==> src/rtl/ov5640_pkg.sv <==
// Shared definitions for the OV5640 power-up / register-configuration sequencer:
// state encoding, table tags, SCCB device IDs and ewdata field layout.
`timescale 1ns/1ps
package ov5640_pkg;

    typedef logic [3:0] state_t;

    localparam state_t ST_PWDN_WAIT = 4'd0;
    localparam state_t ST_RST_WAIT  = 4'd1;
    localparam state_t ST_INIT_WAIT = 4'd2;
    localparam state_t ST_FETCH     = 4'd3;
    localparam state_t ST_ISSUE     = 4'd4;
    localparam state_t ST_WAIT_DONE = 4'd5;
    localparam state_t ST_DELAY     = 4'd6;
    localparam state_t ST_NEXT      = 4'd7;
    localparam state_t ST_DONE      = 4'd8;
    localparam state_t ST_RD_ISSUE  = 4'd9;
    localparam state_t ST_RD_WAIT   = 4'd10;

    localparam int CNT_W = 20;

    localparam logic [15:0] DELAY_TAG     = 16'hFFFF;
    localparam logic [15:0] REG_SYS_CTRL0 = 16'h3008;
    localparam logic [7:0]  SCCB_ID_W     = 8'h78;
    localparam logic [7:0]  SCCB_ID_R     = 8'h79;

    localparam int EW_DEV_LSB = 24;
    localparam int EW_REG_LSB = 8;
    localparam int EW_DAT_LSB = 0;

    function automatic logic [31:0] pack_ewdata(input logic [7:0]  dev,
                                                input logic [15:0] addr,
                                                input logic [7:0]  data);
        logic [31:0] w;
        w = 32'h0000_0000;
        w[EW_DEV_LSB +: 8]  = dev;
        w[EW_REG_LSB +: 16] = addr;
        w[EW_DAT_LSB +: 8]  = data;
        return w;
    endfunction

endpackage

==> src/rtl/ov5640_cfg_seq.sv <==
// OV5640 power-up and register-table sequencer driving an SCCB master.
// Optional build macro CFG_READBACK_EN: read back each written register and flag mismatches on cfg_err.
`timescale 1ns/1ps
module ov5640_cfg_seq
    import ov5640_pkg::*;
#(
    parameter int          PWDN_CYC = 50_000,
    parameter int          RST_CYC  = 50_000,
    parameter int          INIT_CYC = 1_000_000,
    parameter int          MS_CYC   = 50_000,
    parameter int          REG_NUM  = 252,
    parameter int          ADDR_W   = 8,
    parameter logic [7:0]  SCCB_ID  = SCCB_ID_W
) (
    input  logic              clk_sys50m,
    input  logic              rst_n,
    input  logic              cfg_req,
    output logic              ov5640_pwdn,
    output logic              ov5640_rst_n,
    output logic [ADDR_W-1:0] rom_addr,
    input  logic [23:0]       rom_data,
    output logic              estart,
    output logic [31:0]       ewdata,
    input  logic              iic_done,
    input  logic [7:0]        riic_data,
    output logic              cfg_busy,
    output logic              cfg_done,
    output logic              cfg_err
);

`ifdef CFG_READBACK_EN
    localparam bit READBACK = 1'b1;
`else
    localparam bit READBACK = 1'b0;
`endif

    // PWDN_WAIT loads one cycle late (from the reset value), hence the -2.
    localparam logic [CNT_W-1:0] PWDN_LD  = CNT_W'(PWDN_CYC - 2);
    localparam logic [CNT_W-1:0] RST_LD   = CNT_W'(RST_CYC - 1);
    localparam logic [CNT_W-1:0] INIT_LD  = CNT_W'(INIT_CYC - 1);
    localparam logic [CNT_W-1:0] MS_LD    = CNT_W'(MS_CYC - 1);
    localparam logic [CNT_W-1:0] FETCH_LD = 20'd1;
    localparam logic [ADDR_W-1:0] LAST_ADDR = ADDR_W'(REG_NUM - 1);

    state_t              state_r, state_nxt;
    logic [CNT_W-1:0]    cnt_r, cnt_nxt, cnt_dec_s;
    logic                cnt_arm_r, arm_nxt;
    logic [7:0]          ms_left_r, ms_nxt;
    logic [ADDR_W-1:0]   rom_addr_r, addr_nxt;
    logic [23:0]         entry_r, entry_nxt;
    logic                err_r, err_nxt;
    logic                pwdn_r, pwdn_nxt;
    logic                sen_rst_n_r, sen_rst_n_nxt;
    logic                estart_r, estart_nxt;
    logic [31:0]         ewdata_r, ewdata_nxt;
    logic                busy_r, busy_nxt;
    logic                done_r, done_nxt;
    logic                rd_mismatch_s;

    assign cnt_dec_s     = (cnt_r != 20'd0) ? (cnt_r - 20'd1) : 20'd0;
    assign rd_mismatch_s = (riic_data != entry_r[7:0]);

    // State, counter and registered outputs.
    always_ff @(posedge clk_sys50m or negedge rst_n) begin
        if (!rst_n) begin
            state_r     <= ST_PWDN_WAIT;
            cnt_r       <= 20'd0;
            cnt_arm_r   <= 1'b0;
            ms_left_r   <= 8'd0;
            rom_addr_r  <= {ADDR_W{1'b0}};
            entry_r     <= 24'd0;
            err_r       <= 1'b0;
            pwdn_r      <= 1'b1;
            sen_rst_n_r <= 1'b0;
            estart_r    <= 1'b0;
            ewdata_r    <= 32'd0;
            busy_r      <= 1'b1;
            done_r      <= 1'b0;
        end else begin
            state_r     <= state_nxt;
            cnt_r       <= cnt_nxt;
            cnt_arm_r   <= arm_nxt;
            ms_left_r   <= ms_nxt;
            rom_addr_r  <= addr_nxt;
            entry_r     <= entry_nxt;
            err_r       <= err_nxt;
            pwdn_r      <= pwdn_nxt;
            sen_rst_n_r <= sen_rst_n_nxt;
            estart_r    <= estart_nxt;
            ewdata_r    <= ewdata_nxt;
            busy_r      <= busy_nxt;
            done_r      <= done_nxt;
        end
    end

    // Next-state, shared counter reloads and table walk.
    always_comb begin
        state_nxt = state_r;
        cnt_nxt   = cnt_dec_s;
        arm_nxt   = 1'b1;
        ms_nxt    = ms_left_r;
        addr_nxt  = rom_addr_r;
        entry_nxt = entry_r;
        err_nxt   = err_r;
        case (state_r)
            ST_PWDN_WAIT: begin
                if (!cnt_arm_r) begin
                    cnt_nxt = PWDN_LD;
                end else if (cnt_r == 20'd0) begin
                    state_nxt = ST_RST_WAIT;
                    cnt_nxt   = RST_LD;
                end else begin
                    cnt_nxt = cnt_dec_s;
                end
            end
            ST_RST_WAIT: begin
                if (cnt_r == 20'd0) begin
                    state_nxt = ST_INIT_WAIT;
                    cnt_nxt   = INIT_LD;
                end else begin
                    cnt_nxt = cnt_dec_s;
                end
            end
            ST_INIT_WAIT: begin
                if (cnt_r == 20'd0) begin
                    state_nxt = ST_FETCH;
                    cnt_nxt   = FETCH_LD;
                end else begin
                    cnt_nxt = cnt_dec_s;
                end
            end
            ST_FETCH: begin
                // rom_data reflects rom_addr on the second FETCH cycle.
                if (cnt_r == 20'd0) begin
                    entry_nxt = rom_data;
                    if (rom_data[23:8] == DELAY_TAG) begin
                        if (rom_data[7:0] == 8'd0) begin
                            state_nxt = ST_NEXT;
                        end else begin
                            state_nxt = ST_DELAY;
                            cnt_nxt   = MS_LD;
                            ms_nxt    = rom_data[7:0] - 8'd1;
                        end
                    end else begin
                        state_nxt = ST_ISSUE;
                    end
                end else begin
                    state_nxt = ST_FETCH;
                end
            end
            ST_ISSUE: begin
                state_nxt = ST_WAIT_DONE;
            end
            ST_WAIT_DONE: begin
                if (iic_done) begin
                    if (READBACK && (entry_r[23:8] != REG_SYS_CTRL0)) begin
                        state_nxt = ST_RD_ISSUE;
                    end else begin
                        state_nxt = ST_NEXT;
                    end
                end else begin
                    state_nxt = ST_WAIT_DONE;
                end
            end
            ST_RD_ISSUE: begin
                state_nxt = ST_RD_WAIT;
            end
            ST_RD_WAIT: begin
                if (iic_done) begin
                    err_nxt   = err_r | (READBACK & rd_mismatch_s);
                    state_nxt = ST_NEXT;
                end else begin
                    state_nxt = ST_RD_WAIT;
                end
            end
            ST_DELAY: begin
                // Counter counts one millisecond; ms_left counts remaining units.
                if (cnt_r == 20'd0) begin
                    if (ms_left_r == 8'd0) begin
                        state_nxt = ST_NEXT;
                    end else begin
                        ms_nxt  = ms_left_r - 8'd1;
                        cnt_nxt = MS_LD;
                    end
                end else begin
                    cnt_nxt = cnt_dec_s;
                end
            end
            ST_NEXT: begin
                if (rom_addr_r == LAST_ADDR) begin
                    state_nxt = ST_DONE;
                end else begin
                    addr_nxt  = rom_addr_r + ADDR_W'(1);
                    state_nxt = ST_FETCH;
                    cnt_nxt   = FETCH_LD;
                end
            end
            ST_DONE: begin
                if (cfg_req) begin
                    addr_nxt  = {ADDR_W{1'b0}};
                    state_nxt = ST_FETCH;
                    cnt_nxt   = FETCH_LD;
                end else begin
                    state_nxt = ST_DONE;
                end
            end
            default: begin
                state_nxt = ST_PWDN_WAIT;
                cnt_nxt   = 20'd0;
                arm_nxt   = 1'b0;
            end
        endcase
    end

    // Output values for the coming cycle, derived from the next state.
    always_comb begin
        pwdn_nxt      = (state_nxt == ST_PWDN_WAIT);
        sen_rst_n_nxt = !((state_nxt == ST_PWDN_WAIT) || (state_nxt == ST_RST_WAIT));
        estart_nxt    = (state_nxt == ST_ISSUE) || (state_nxt == ST_RD_ISSUE);
        busy_nxt      = (state_nxt != ST_DONE);
        done_nxt      = (state_nxt == ST_DONE);
        if (state_nxt == ST_ISSUE) begin
            ewdata_nxt = pack_ewdata(SCCB_ID, rom_data[23:8], rom_data[7:0]);
        end else if (state_nxt == ST_RD_ISSUE) begin
            ewdata_nxt = pack_ewdata(SCCB_ID | 8'h01, entry_r[23:8], 8'h00);
        end else begin
            ewdata_nxt = ewdata_r;
        end
    end

    assign ov5640_pwdn  = pwdn_r;
    assign ov5640_rst_n = sen_rst_n_r;
    assign rom_addr     = rom_addr_r;
    assign estart       = estart_r;
    assign ewdata       = ewdata_r;
    assign cfg_busy     = busy_r;
    assign cfg_done     = done_r;
    assign cfg_err      = err_r;

endmodule

==> config.mk <==
export PLATFORM = ihp-sg13g2
export DESIGN_NAME = ov5640_cfg_seq
export DESIGN_NICKNAME = d
export VERILOG_FILES = /design/src/rtl/ov5640_pkg.sv /design/src/rtl/ov5640_cfg_seq.sv
export SDC_FILE = /design/constraint.sdc
export NUM_CORES = 1
export LEC_CHECK = 0
export BUFFER_PORTS_ARGS = -buffer_cell sg13g2_buf_2
export CORE_MARGIN = 22
export CORE_UTILIZATION = 30
export CTS_CLUSTER_SIZE = 8
export DETAILED_ROUTE_END_ITERATION = 12
export GPL_TIMING_DRIVEN = 0
export REMOVE_ABC_BUFFERS = 1
export SLEW_MARGIN = 10
export SYNTH_ARGS = -nofsm -noshare
export SYNTH_HDL_FRONTEND = slang
export SYNTH_SLANG_ARGS = --single-unit
==> constraint.sdc <==
create_clock -name clk_sys50m -period 2.15 [get_ports clk_sys50m]
set_input_delay 0.215 -clock clk_sys50m [delete_from_list [all_inputs] [get_ports clk_sys50m]]
set_output_delay 0.215 -clock clk_sys50m [all_outputs]
set_load 0.01 [all_outputs]
==> results of run 1 <==
[flip-flops by register name, indices dropped and copies added, names as in the netlist, 4 cells and up]
| register | count |
|---|---|
| cnt_r | 20 |
| ewdata | 26 |
| rom_addr | 8 |
| ms_left_r | 8 |
| state_r | 4 |
[power groups by stage]
stage | sequential, mW | combinational, mW | clock [mW]
6_report | 2.64 | 1.04 | 1.58
2_1_floorplan | 2.69 | 0.588 | 0
5_1_grt | 2.68 | 1.15 | 1.66
3_3_place_gp | 2.68 | 0.997 | 0
4_1_cts | 2.65 | 1.05 | 1.61
3_5_place_dp | 2.65 | 1.05 | 0
[cell type report]
cell class,count,share of cell area [%]
Multi-Input combinational cell,263,34.8
Sequential cell,72,43.3
Clock buffer,17,9.21
Inverter,15,1.00
Timing Repair Buffer,102,10.8
Clock inverter,8,0.535
Tie cell,4,0.357
[stage by stage]
step	instances	TNS (ps)	hold WS, ps	setup WS (ps)
6_report	481	0	125	144
5_1_grt	481	0	103	1.63
4_1_cts	479	0	105	129
3_5_place_dp	453	-3040	265	-337
3_3_place_gp	423	-28440	266	-1080
2_1_floorplan	354	-13100	268	-499
[cell families after synthesis]
group                  count (synthesis)  synth area share, %
AND/OR/NAND/NOR                      144                 19.9
flip-flops                            72                 53.1
buffers and inverters                 36                 4.23
XOR/XNOR                              23                 5.02
multiplexers                          29                 7.92
AO/OA/AOI/OAI                         67                 9.74
other                                  1                0.109
[timing repair]
| action | 4_1_cts | 5_1_grt |
|---|---|---|
| gates cloned | 0 | 0 |
| setup buffers | 2 | 2 |
| pin swaps | 1 | 1 |
| resized for setup | 4 | 0 |
| endpoints found under the setup margin | 20 | 10 |
| endpoints found under the hold margin | 0 | 0 |
[layer usage]
layer	routed length [microns]	share of wire [%]	vias to the layer above	global-route usage [%]
Metal5	0	0	-	0
Metal4	315	2.5	0	0
Metal3	6270	49	51	8.25
Metal2	6160	48	1348	11.0
Metal1	-	-	1546	-
[worst min path at each step]
stage,start,to,slack (ps),cells after the start
3_5_place_dp,ewdata[24],ewdata[24],270,1
5_1_grt,rom_data[10],ewdata[10],100,2
6_report,rom_data[20],ewdata[20],120,2
3_3_place_gp,ewdata[24],ewdata[24],270,1
4_1_cts,rom_data[10],ewdata[10],100,2
2_1_floorplan,ms_left_r[7],ms_left_r[7],270,2
[synthesized netlist by cell type (4+ instances only)]
cell,count
mux2_1,29
nor3_1,16
or3_1,4
xor2_1,10
buf_1,17
o21ai_1,38
nor2b_1,9
and3_1,5
nor2_1,42
a22oi_1,7
dfrbpq_1,72
or2_1,4
nand2b_1,12
inv_1,15
nand3_1,8
nand2_1,18
and2_1,5
nand4_1,8
a21o_1,6
xnor2_1,13
a21oi_1,15
==> metrics.csv, run 1 <==
stage,metric,value,unit
outcome,status,"finished, violations left",
outcome,failing checks,max-fanout violations,
synthesis,synth warn,1,
synthesis,mean post-synth cell area,17.9,sq um
setup_path,worst path bufs/invs,5,
timing,minimum clock period,2010,ps
setup_path,CP arrival,2180,ps
synthesis,synthesized instance count,372,
die,Die Span Y,193,microns
setup_path,most frequent CP cell,buf_1,
timing,Post-Route Skew,3.13,ps
finish,Layout Cell Area excl Fill,8140,sq um
die,Starting Density,30.4,%
power_and_ir_drop,power density cells,647,nW/um^2
die,die area,37200,sq um
die,I/O pin count,82,
detailed_routing,DRT iter0 DRCs,126,
clocking,TritonCTS clock tree,built,
setup_path,Worst Setup EP,ewdata[5],
timing,"Setup violations, final",0,
power_and_ir_drop,Sw Pwr,1.16,mW
power_and_ir_drop,sequential share of power,50.2,%
timing,period utilisation layout,93.3,%
power_and_ir_drop,total internal power,4.11,mW
finish,share of layout cells above drive strength 1,19.5,%
timing,worst-margin pin slew,444,ps
clocking,cts bufs inserted,17,
setup_path,Worst R2R Start,state_r[2],
clocking,"Reg clk slew, reported paths",30,ps
synthesis,prevailing post-synth register cell,dfrbpq_1,
timing,Fin. Hold Viols,0,
setup_path,CP max FO,8,
finish,fill count,1372,
setup_path,worst reg2reg setup slack,140,ps
setup_path,critical-path cell list,buf_1 -> buf_1 -> nand2b_1 -> nor2_1 -> buf_2 -> nand2_1 -> nor2_1 -> a221oi_1 -> nand4_1 -> buf_1 -> buf_1 -> mux2_1,
clocking,Post-CTS Hold Buffers,0,
detailed_routing,drt total wl,12700,microns
detailed_routing,Pre-antenna DRT Iters,4,
power_and_ir_drop,Power Total,5.27,mW
synthesis,area share of the largest cell type after synthesis,53.1,%
detailed_routing,drt drc,0,
worst_hold_path,Hold Crit Class,in2reg,
global_routing,number of global-route vias before repair,3103,
die,die width,193,microns
clocking,Root Buffer Master,buf_8,
setup_path,Crit Path Category,reg2reg,
synthesis,Synth area leader,dfrbpq_1,
die,core area,21900,sq um
finish,"most common cell after layout, fill and taps aside",dfrbpq_1,
finish,Final Util,37.2,%
global_routing,largest net degree at the start of global routing,17,
synthesis,Yosys reg bits,72,
setup_path,CP startpoint kind,flop,
power_and_ir_drop,P_leak,910,nW
placed_design,Port Buffer Count,69,
setup_path,slowest CP cell,buf_1,
placed_design,Placer Congestion,0.554,
setup_path,Worst setup EP type,flop,
finish,Register Area,3530,sq um
global_routing,first-pass GRT wire length,19800,microns
power_and_ir_drop,switching part of the total,22.0,%
finish,net count reported at finish,511,
setup_path,reg2reg end,ewdata[5],
clocking,CTS Sinks,72,
finish,ANT cells,0,
setup_path,CP Depth,12,
die,row count,39,
timing,Slew HR,82.3,%
power_and_ir_drop,clock network fraction of design power,30.0,%
synthesis,"Seq/Total Area, Yosys",53.1,%
placed_design,Detailed Place HPWL,10000,microns
detailed_routing,Via Count,2945,
die,Tapcell Cnt,0,
setup_path,R2R depth,12,
setup_path,Top delay family on crit path,buffers and inverters,
clocking,H-tree depth,4,
setup_path,CP required,2320,ps
global_routing,total grt overflow,0,
timing,max-fanout violation count,1,
timing,Fmax achieved,498,MHz
detailed_routing,detailed-route wire length per cell,26.5,microns
timing,fin. max-slew vios,0,
detailed_routing,Post-DRT Antenna Nets,0,
synthesis,library cells used by synthesis,32,
power_and_ir_drop,Logic pwr share,19.8,%
power_and_ir_drop,Worst IR Drop VDD,0.00823,V
setup_path,Crit path largest cell delay,200,ps
finish,most frequent cells in the layout,"dfrbpq_1 (72), buf_2 (71), nor2_1 (42), o21ai_1 (38), buf_1 (30)",
global_routing,initial antenna violation count,0,
placed_design,Area after DPL,7310,sq um
finish,Multi-input gate area,2830,sq um
global_routing,Tot GR Track Use,4.74,%
clocking,"Clk Latency, worst-skew pair",290,ps
timing,RSZ-0062 raised after global routing,false,
detailed_routing,drt via density,6.12,
finish,area delta synth->final,22.4,%
setup_path,crit path from,state_r[2],
clocking,CTS max path bufs,2,
synthesis,Area contributors post-synth,"dfrbpq_1 (53%), mux2_1 (7.9%), o21ai_1 (5.2%)",
flow_run,Max-cap violations,0,
synthesis,Synth Cell Area,6650,sq um
No activity file was read; power rests on OpenSTA's default activity.
==> run 2: changes to the inputs <==
--- a/config.mk
+++ b/config.mk
@@ -7,10 +7,11 @@
 export LEC_CHECK = 0
 export BUFFER_PORTS_ARGS = -buffer_cell sg13g2_buf_2
 export CORE_MARGIN = 22
-export CORE_UTILIZATION = 30
+export CORE_UTILIZATION = 44
 export CTS_CLUSTER_SIZE = 8
 export DETAILED_ROUTE_END_ITERATION = 12
 export GPL_TIMING_DRIVEN = 0
+export PLACE_DENSITY = 0.68
 export REMOVE_ABC_BUFFERS = 1
 export SLEW_MARGIN = 10
 export SYNTH_ARGS = -nofsm -noshare
==> metrics.csv, run 2 (synthesized netlist as in run 1, its figures left out) <==
stage,metric,value,unit,change
outcome,status,"finished, violations left",,unchanged
outcome,failing checks,max-fanout violations,,unchanged
clocking,H-tree depth,4,,unchanged
power_and_ir_drop,Power Total,4.62,mW,was 5.27 mW
power_and_ir_drop,Logic pwr share,22.4,%,was 19.8%
global_routing,initial antenna violation count,0,,unchanged
power_and_ir_drop,P_leak,482,nW,was 910 nW
placed_design,Port Buffer Count,69,,unchanged
timing,Slew HR,81.6,%,was 82.3%
finish,max reg flops,26,,unchanged
global_routing,first-pass GRT wire length,19500,microns,"was 19,800 microns"
detailed_routing,routed wl Metal3,5930,microns,was 6270 microns
timing,"Setup violations, final",0,,unchanged
setup_path,CP required,2360,ps,was 2320 ps
clocking,"Clk Latency, worst-skew pair",330,ps,was 290 ps
timing,RSZ-0062 raised after global routing,false,,unchanged
detailed_routing,WL Metal2,6060,microns,was 6160 microns
clocking,"Reg clk slew, reported paths",30,ps,about the same
finish,share of layout cells above drive strength 1,20.4,%,was 19.5%
placed_design,Area after DPL,7310,sq um,unchanged
detailed_routing,drt drc,0,,unchanged
power_and_ir_drop,clock network fraction of design power,20.2,%,was 30.0%
finish,area delta synth->final,17.4,%,was 22.4%
clocking,TritonCTS clock tree,built,,unchanged
setup_path,Crit Path Category,reg2reg,,unchanged
power_and_ir_drop,power density cells,592,nW/um^2,was 647 nW/um^2
die,row count,32,,was 39
global_routing,Tot GR Track Use,6.07,%,was 4.74%
setup_path,CP startpoint kind,flop,,unchanged
placed_design,Detailed Place HPWL,9620,microns,"was 10,000 microns"
timing,Post-Route Skew,4.51,ps,was 3.13 ps
die,die area,27900,sq um,"was 37,200 sq um"
finish,Layout Cell Area excl Fill,7810,sq um,was 8140 sq um
setup_path,Worst setup EP type,flop,,unchanged
detailed_routing,detailed-route wire length per cell,25.4,microns,was 26.5 microns
die,Tapcell Cnt,0,,unchanged
die,die width,167,microns,was 193 microns
detailed_routing,drt total wl,12200,microns,"was 12,700 microns"
power_and_ir_drop,sequential share of power,57.4,%,was 50.2%
timing,period utilisation layout,94.5,%,was 93.3%
timing,worst-margin pin slew,461,ps,was 444 ps
clocking,CTS max path bufs,2,,unchanged
setup_path,CP max FO,8,,unchanged
finish,most frequent cells in the layout,"dfrbpq_1 (72), buf_2 (72), nor2_1 (42), o21ai_1 (38), mux2_1 (29)",,"was dfrbpq_1 (72), buf_2 (71), nor2_1 (42), o21ai_1 (38), buf_1 (30)"
die,Die Span Y,167,microns,was 193 microns
finish,Multi-input gate area,2840,sq um,was 2830 sq um
global_routing,number of global-route vias before repair,3092,,"was 3,103"
timing,max-fanout violation count,1,,unchanged
power_and_ir_drop,Sw Pwr,1.06,mW,was 1.16 mW
finish,fill count,823,,"was 1,372"
detailed_routing,drt via density,6.04,,was 6.12
worst_hold_path,Hold Crit Class,in2reg,,unchanged
detailed_routing,Pre-antenna DRT Iters,4,,unchanged
placed_design,Placer Congestion,0.574,,was 0.554
power_and_ir_drop,switching part of the total,22.9,%,was 22.0%
timing,fin. max-slew vios,0,,unchanged
timing,Fmax achieved,492,MHz,was 498 MHz
global_routing,total grt overflow,0,,unchanged
timing,Fin. Hold Viols,0,,unchanged
die,I/O pin count,82,,unchanged
detailed_routing,Via Count,2907,,"was 2,945"
finish,"Cell Count, Final, Fillers Out",481,,unchanged
setup_path,CP arrival,2240,ps,was 2180 ps
clocking,cts bufs inserted,17,,unchanged
flow_run,Max-cap violations,0,,unchanged
global_routing,largest net degree at the start of global routing,17,,unchanged
die,Starting Density,44.9,%,was 30.4%
finish,net count reported at finish,511,,unchanged
placed_design,placed insts,453,,unchanged
finish,ANT cells,0,,unchanged
clocking,CTS Sinks,72,,unchanged
detailed_routing,DRT iter0 DRCs,105,,was 126
timing,minimum clock period,2030,ps,was 2010 ps
finish,Register Area,3530,sq um,unchanged
detailed_routing,wire length on Metal4,221,microns,was 315 microns
clocking,Root Buffer Master,buf_4,,was buf_8
detailed_routing,Post-DRT Antenna Nets,0,,unchanged
die,core area,14800,sq um,"was 21,900 sq um"
power_and_ir_drop,Worst IR Drop VDD,0.00631,V,was 0.00823 V
power_and_ir_drop,total internal power,3.56,mW,was 4.11 mW
[run 2: final cells by class]
cell class	count	share of cell area, %
Clock buffer	17	5.02
Clock inverter	8	0.558
Inverter	15	1.05
Multi-Input combinational cell	263	36.4
Sequential cell	72	45.2
Tie cell	4	0.372
Timing Repair Buffer	102	11.4
[run 2: metrics by stage]
stage,hold slack [ps],TNS (ps),setup WS (ps),utilization (%)
5_1_grt,55.7,0,13.4,52.7
3_5_place_dp,264,-2680,-302,49.4
3_3_place_gp,263,-28410,-1080,47.9
4_1_cts,66.0,0,4.04,52.5
6_report,81.8,0,119,52.7
2_1_floorplan,268,-13100,-499,-
[run 2: power by group through the flow]
| stage | Combinational [mW] | Clock [mW] | Sequential (mW) |
|---|---|---|---|
| floorplan | 0.588 | 0 | 2.69 |
| global placement | 0.989 | 0 | 2.68 |
| detailed placement | 1.04 | 0 | 2.65 |
| CTS | 1.04 | 0.952 | 2.65 |
| global route | 1.13 | 1.01 | 2.69 |
| finish | 1.03 | 0.935 | 2.65 |
[run 2: per-layer routing]
layer   share of wire (%)  track usage (%)  up-vias
Metal1                  -                -     1546
Metal2                 50             14.0     1313
Metal3                 49             10.7       48
Metal4                1.8                0        0
Metal5                  0                0        -
[run 2: critical path, cell delays in order, from the launching register on]
cell	delay, ps
dfrbpq_1	200
nor4_2	220
and4_1	220
and2_1	110
buf_2	130
mux2_1	190
nor3_1	160
nand4_1	140
buf_2	160
buf_4	130
buf_4	110
mux2_1	140
[run 2: what timing repair did]
action	4_1_cts	5_1_grt
gates resized for setup	6	4
hold buffers	0	0
setup buffers	1	3
pin swaps	1	1
endpoints found under the setup margin	20	20
hold endpoints to repair	0	0
[run 2: path summary, 6_finish.rpt]
kind | start | endpoint | slack (ps) | cells past startpoint
max reg2reg | cnt_r[6] | ewdata[11] | 120 | 11
min reg2reg | ewdata[24] | ewdata[24] | 270 | 1
max | cnt_r[6] | ewdata[11] | 120 | 11
min in group asynchronous | rst_n | ms_left_r[6] | 210 | 2
max in group asynchronous | rst_n | cnt_r[3] | 1350 | 4
min | rom_data[9] | ewdata[9] | 80 | 2
==> run 3: changes to the inputs <==
==> constraint.sdc (replaced) <==
create_clock -name clk_sys50m -period 2.45 [get_ports clk_sys50m]
set_input_delay 0.245 -clock clk_sys50m [delete_from_list [all_inputs] [get_ports clk_sys50m]]
set_output_delay 0.245 -clock clk_sys50m [all_outputs]
set_load 0.01 [all_outputs]
==> metrics.csv, run 3 (synthesized netlist as in run 1, its figures left out) <==
stage,metric,value,unit,change
die,die area,27900,sq um,unchanged
finish,Register Area,3530,sq um,unchanged
global_routing,total grt overflow,0,,unchanged
detailed_routing,wire length on Metal4,151,microns,was 221 microns
setup_path,Crit Path Category,reg2reg,,unchanged
finish,fill count,827,,was 823
setup_path,CP startpoint kind,flop,,unchanged
power_and_ir_drop,power density cells,522,nW/um^2,was 592 nW/um^2
clocking,H-tree depth,4,,unchanged
worst_hold_path,Hold Crit Class,in2reg,,unchanged
detailed_routing,Post-DRT Antenna Nets,0,,unchanged
detailed_routing,Via Count,2896,,"was 2,907"
finish,max reg flops,26,,unchanged
detailed_routing,Pre-antenna DRT Iters,4,,unchanged
detailed_routing,highest metal used,Metal4,,unchanged
finish,area delta synth->final,16.6,%,was 17.4%
setup_path,CP required,2660,ps,was 2360 ps
timing,Slew HR,82.0,%,was 81.6%
setup_path,CP arrival,2520,ps,was 2240 ps
finish,share of layout cells above drive strength 1,19.7,%,was 20.4%
die,I/O pin count,82,,unchanged
placed_design,Placer Congestion,0.574,,unchanged
placed_design,Detailed Place HPWL,9620,microns,unchanged
clocking,postcts setup bufs,0,,was 1
timing,Post-Route Skew,4.03,ps,was 4.51 ps
clocking,Post-CTS Hold Buffers,0,,unchanged
setup_path,Top delay family on crit path,simple AND/OR/NAND/NOR gates,,unchanged
finish,Final Util,52.4,%,was 52.7%
timing,max-fanout violation count,1,,unchanged
timing,Fmax achieved,434,MHz,was 492 MHz
outcome,failing checks,max-fanout violations,,unchanged
die,core area,14800,sq um,unchanged
setup_path,slowest CP cell,nor4_2,,unchanged
power_and_ir_drop,Worst IR Drop VDD,0.00602,V,was 0.00631 V
timing,minimum clock period,2300,ps,was 2030 ps
timing,"Setup violations, final",0,,unchanged
setup_path,worst path bufs/invs,4,,unchanged
finish,net count reported at finish,508,,was 511
detailed_routing,WL Metal2,6070,microns,was 6060 microns
flow_run,Max-cap violations,0,,unchanged
die,row count,32,,unchanged
detailed_routing,routed wl Metal3,5960,microns,was 5930 microns
setup_path,Worst setup EP type,flop,,unchanged
die,Starting Density,44.9,%,unchanged
timing,RSZ-0062 raised after global routing,false,,unchanged
global_routing,Tot GR Track Use,6.06,%,was 6.07%
setup_path,critical-path cell list,nor4_2 -> and4_1 -> and2_1 -> buf_1 -> mux2_1 -> nor3_1 -> nand4_1 -> buf_1 -> buf_2 -> buf_2 -> mux2_1,,was nor4_2 -> and4_1 -> and2_1 -> buf_2 -> mux2_1 -> nor3_1 -> nand4_1 -> buf_2 -> buf_4 -> buf_4 -> mux2_1
global_routing,first-pass GRT wire length,19500,microns,about the same
finish,most frequent cells in the layout,"dfrbpq_1 (72), buf_2 (72), nor2_1 (42), o21ai_1 (38), mux2_1 (29)",,unchanged
detailed_routing,drt via density,6.06,,was 6.04
timing,period utilisation layout,94.0,%,was 94.5%
global_routing,number of global-route vias before repair,3093,,"was 3,092"
detailed_routing,detailed-route wire length per cell,25.5,microns,was 25.4 microns
clocking,cts bufs inserted,17,,unchanged
outcome,status,"finished, violations left",,unchanged
power_and_ir_drop,P_leak,484,nW,was 482 nW
setup_path,CP max FO,8,,unchanged
timing,Fin. Hold Viols,0,,unchanged
timing,Fin Setup TNS,0,ps,unchanged
clocking,"Clk Latency, worst-skew pair",330,ps,about the same
setup_path,Crit path largest cell delay,260,ps,was 220 ps
clocking,CTS Sinks,72,,unchanged
finish,ANT cells,0,,unchanged
global_routing,largest net degree at the start of global routing,17,,unchanged
clocking,TritonCTS clock tree,built,,unchanged
timing,fin. max-slew vios,0,,unchanged
detailed_routing,DRT iter0 DRCs,121,,was 105
placed_design,Port Buffer Count,69,,unchanged
die,die width,167,microns,unchanged
clocking,Root Buffer Master,buf_4,,unchanged
timing,worst-margin pin slew,452,ps,was 461 ps
global_routing,initial antenna violation count,0,,unchanged
die,Die Span Y,167,microns,unchanged
die,Tapcell Cnt,0,,unchanged
clocking,"Reg clk slew, reported paths",30,ps,about the same
finish,Multi-input gate area,2830,sq um,was 2840 sq um
detailed_routing,drt drc,0,,unchanged
detailed_routing,drt total wl,12200,microns,about the same
clocking,CTS max path bufs,2,,unchanged
run 3: final timing paths:
kind                             startpoint  slack (ps)      endpoint  depth (start not counted)
worst max register to register     cnt_r[0]         150    ewdata[11]                         11
min in group asynchronous             rst_n         240  ms_left_r[6]                          2
max in group asynchronous             rst_n        1620      cnt_r[3]                          4
worst min-delay path            rom_data[9]         110     ewdata[9]                          2
worst max-delay path               cnt_r[0]         150    ewdata[11]                         11
worst min register to register   ewdata[24]         270    ewdata[24]                          1
run 3: timing repair:
action	4_1_cts	5_1_grt
resized for setup	1	2
pin swaps	0	0
cloned	0	0
setup endpoints to repair	1	8
run 3: routing by layer:
metal	up-vias	global-route usage [%]
Metal1	1542	-
Metal5	-	0
Metal2	1309	13.9
Metal4	0	0
Metal3	45	10.7
run 3: report_power, final:
| part | switching (mW) | total (mW) | internal (mW) |
|---|---|---|---|
| sequential | 0.174 | 2.32 | 2.14 |
| combinational | 0.434 | 0.907 | 0.473 |
| clock | 0.318 | 0.820 | 0.501 |
| total | 0.926 | 4.05 | 3.12 |
run 3: final cells by class:
type	instances	share of cell area, %
clock buffer	17	5.05
inverter	15	1.05
sequential	72	45.5
tie	4	0.374
timing repair buffer	99	10.9
multi-input combinational	263	36.5
clock inverter	8	0.562
run 3: stage by stage:
stage / setup WS, ps / instances / instance area (sq um) / hold WS [ps] / power [mW]
floorplan: -199 / 354 / 6470 / 268 / 2.88
global placement: -776 / 423 / 7100 / 263 / 3.22
detailed placement: -1.96 / 453 / 7310 / 264 / 3.24
CTS: 73.1 / 478 / 7750 / 96.0 / 4.07
global route: 7.96 / 478 / 7750 / 85.7 / 4.23
finish: 147 / 478 / 7750 / 112 / 4.05
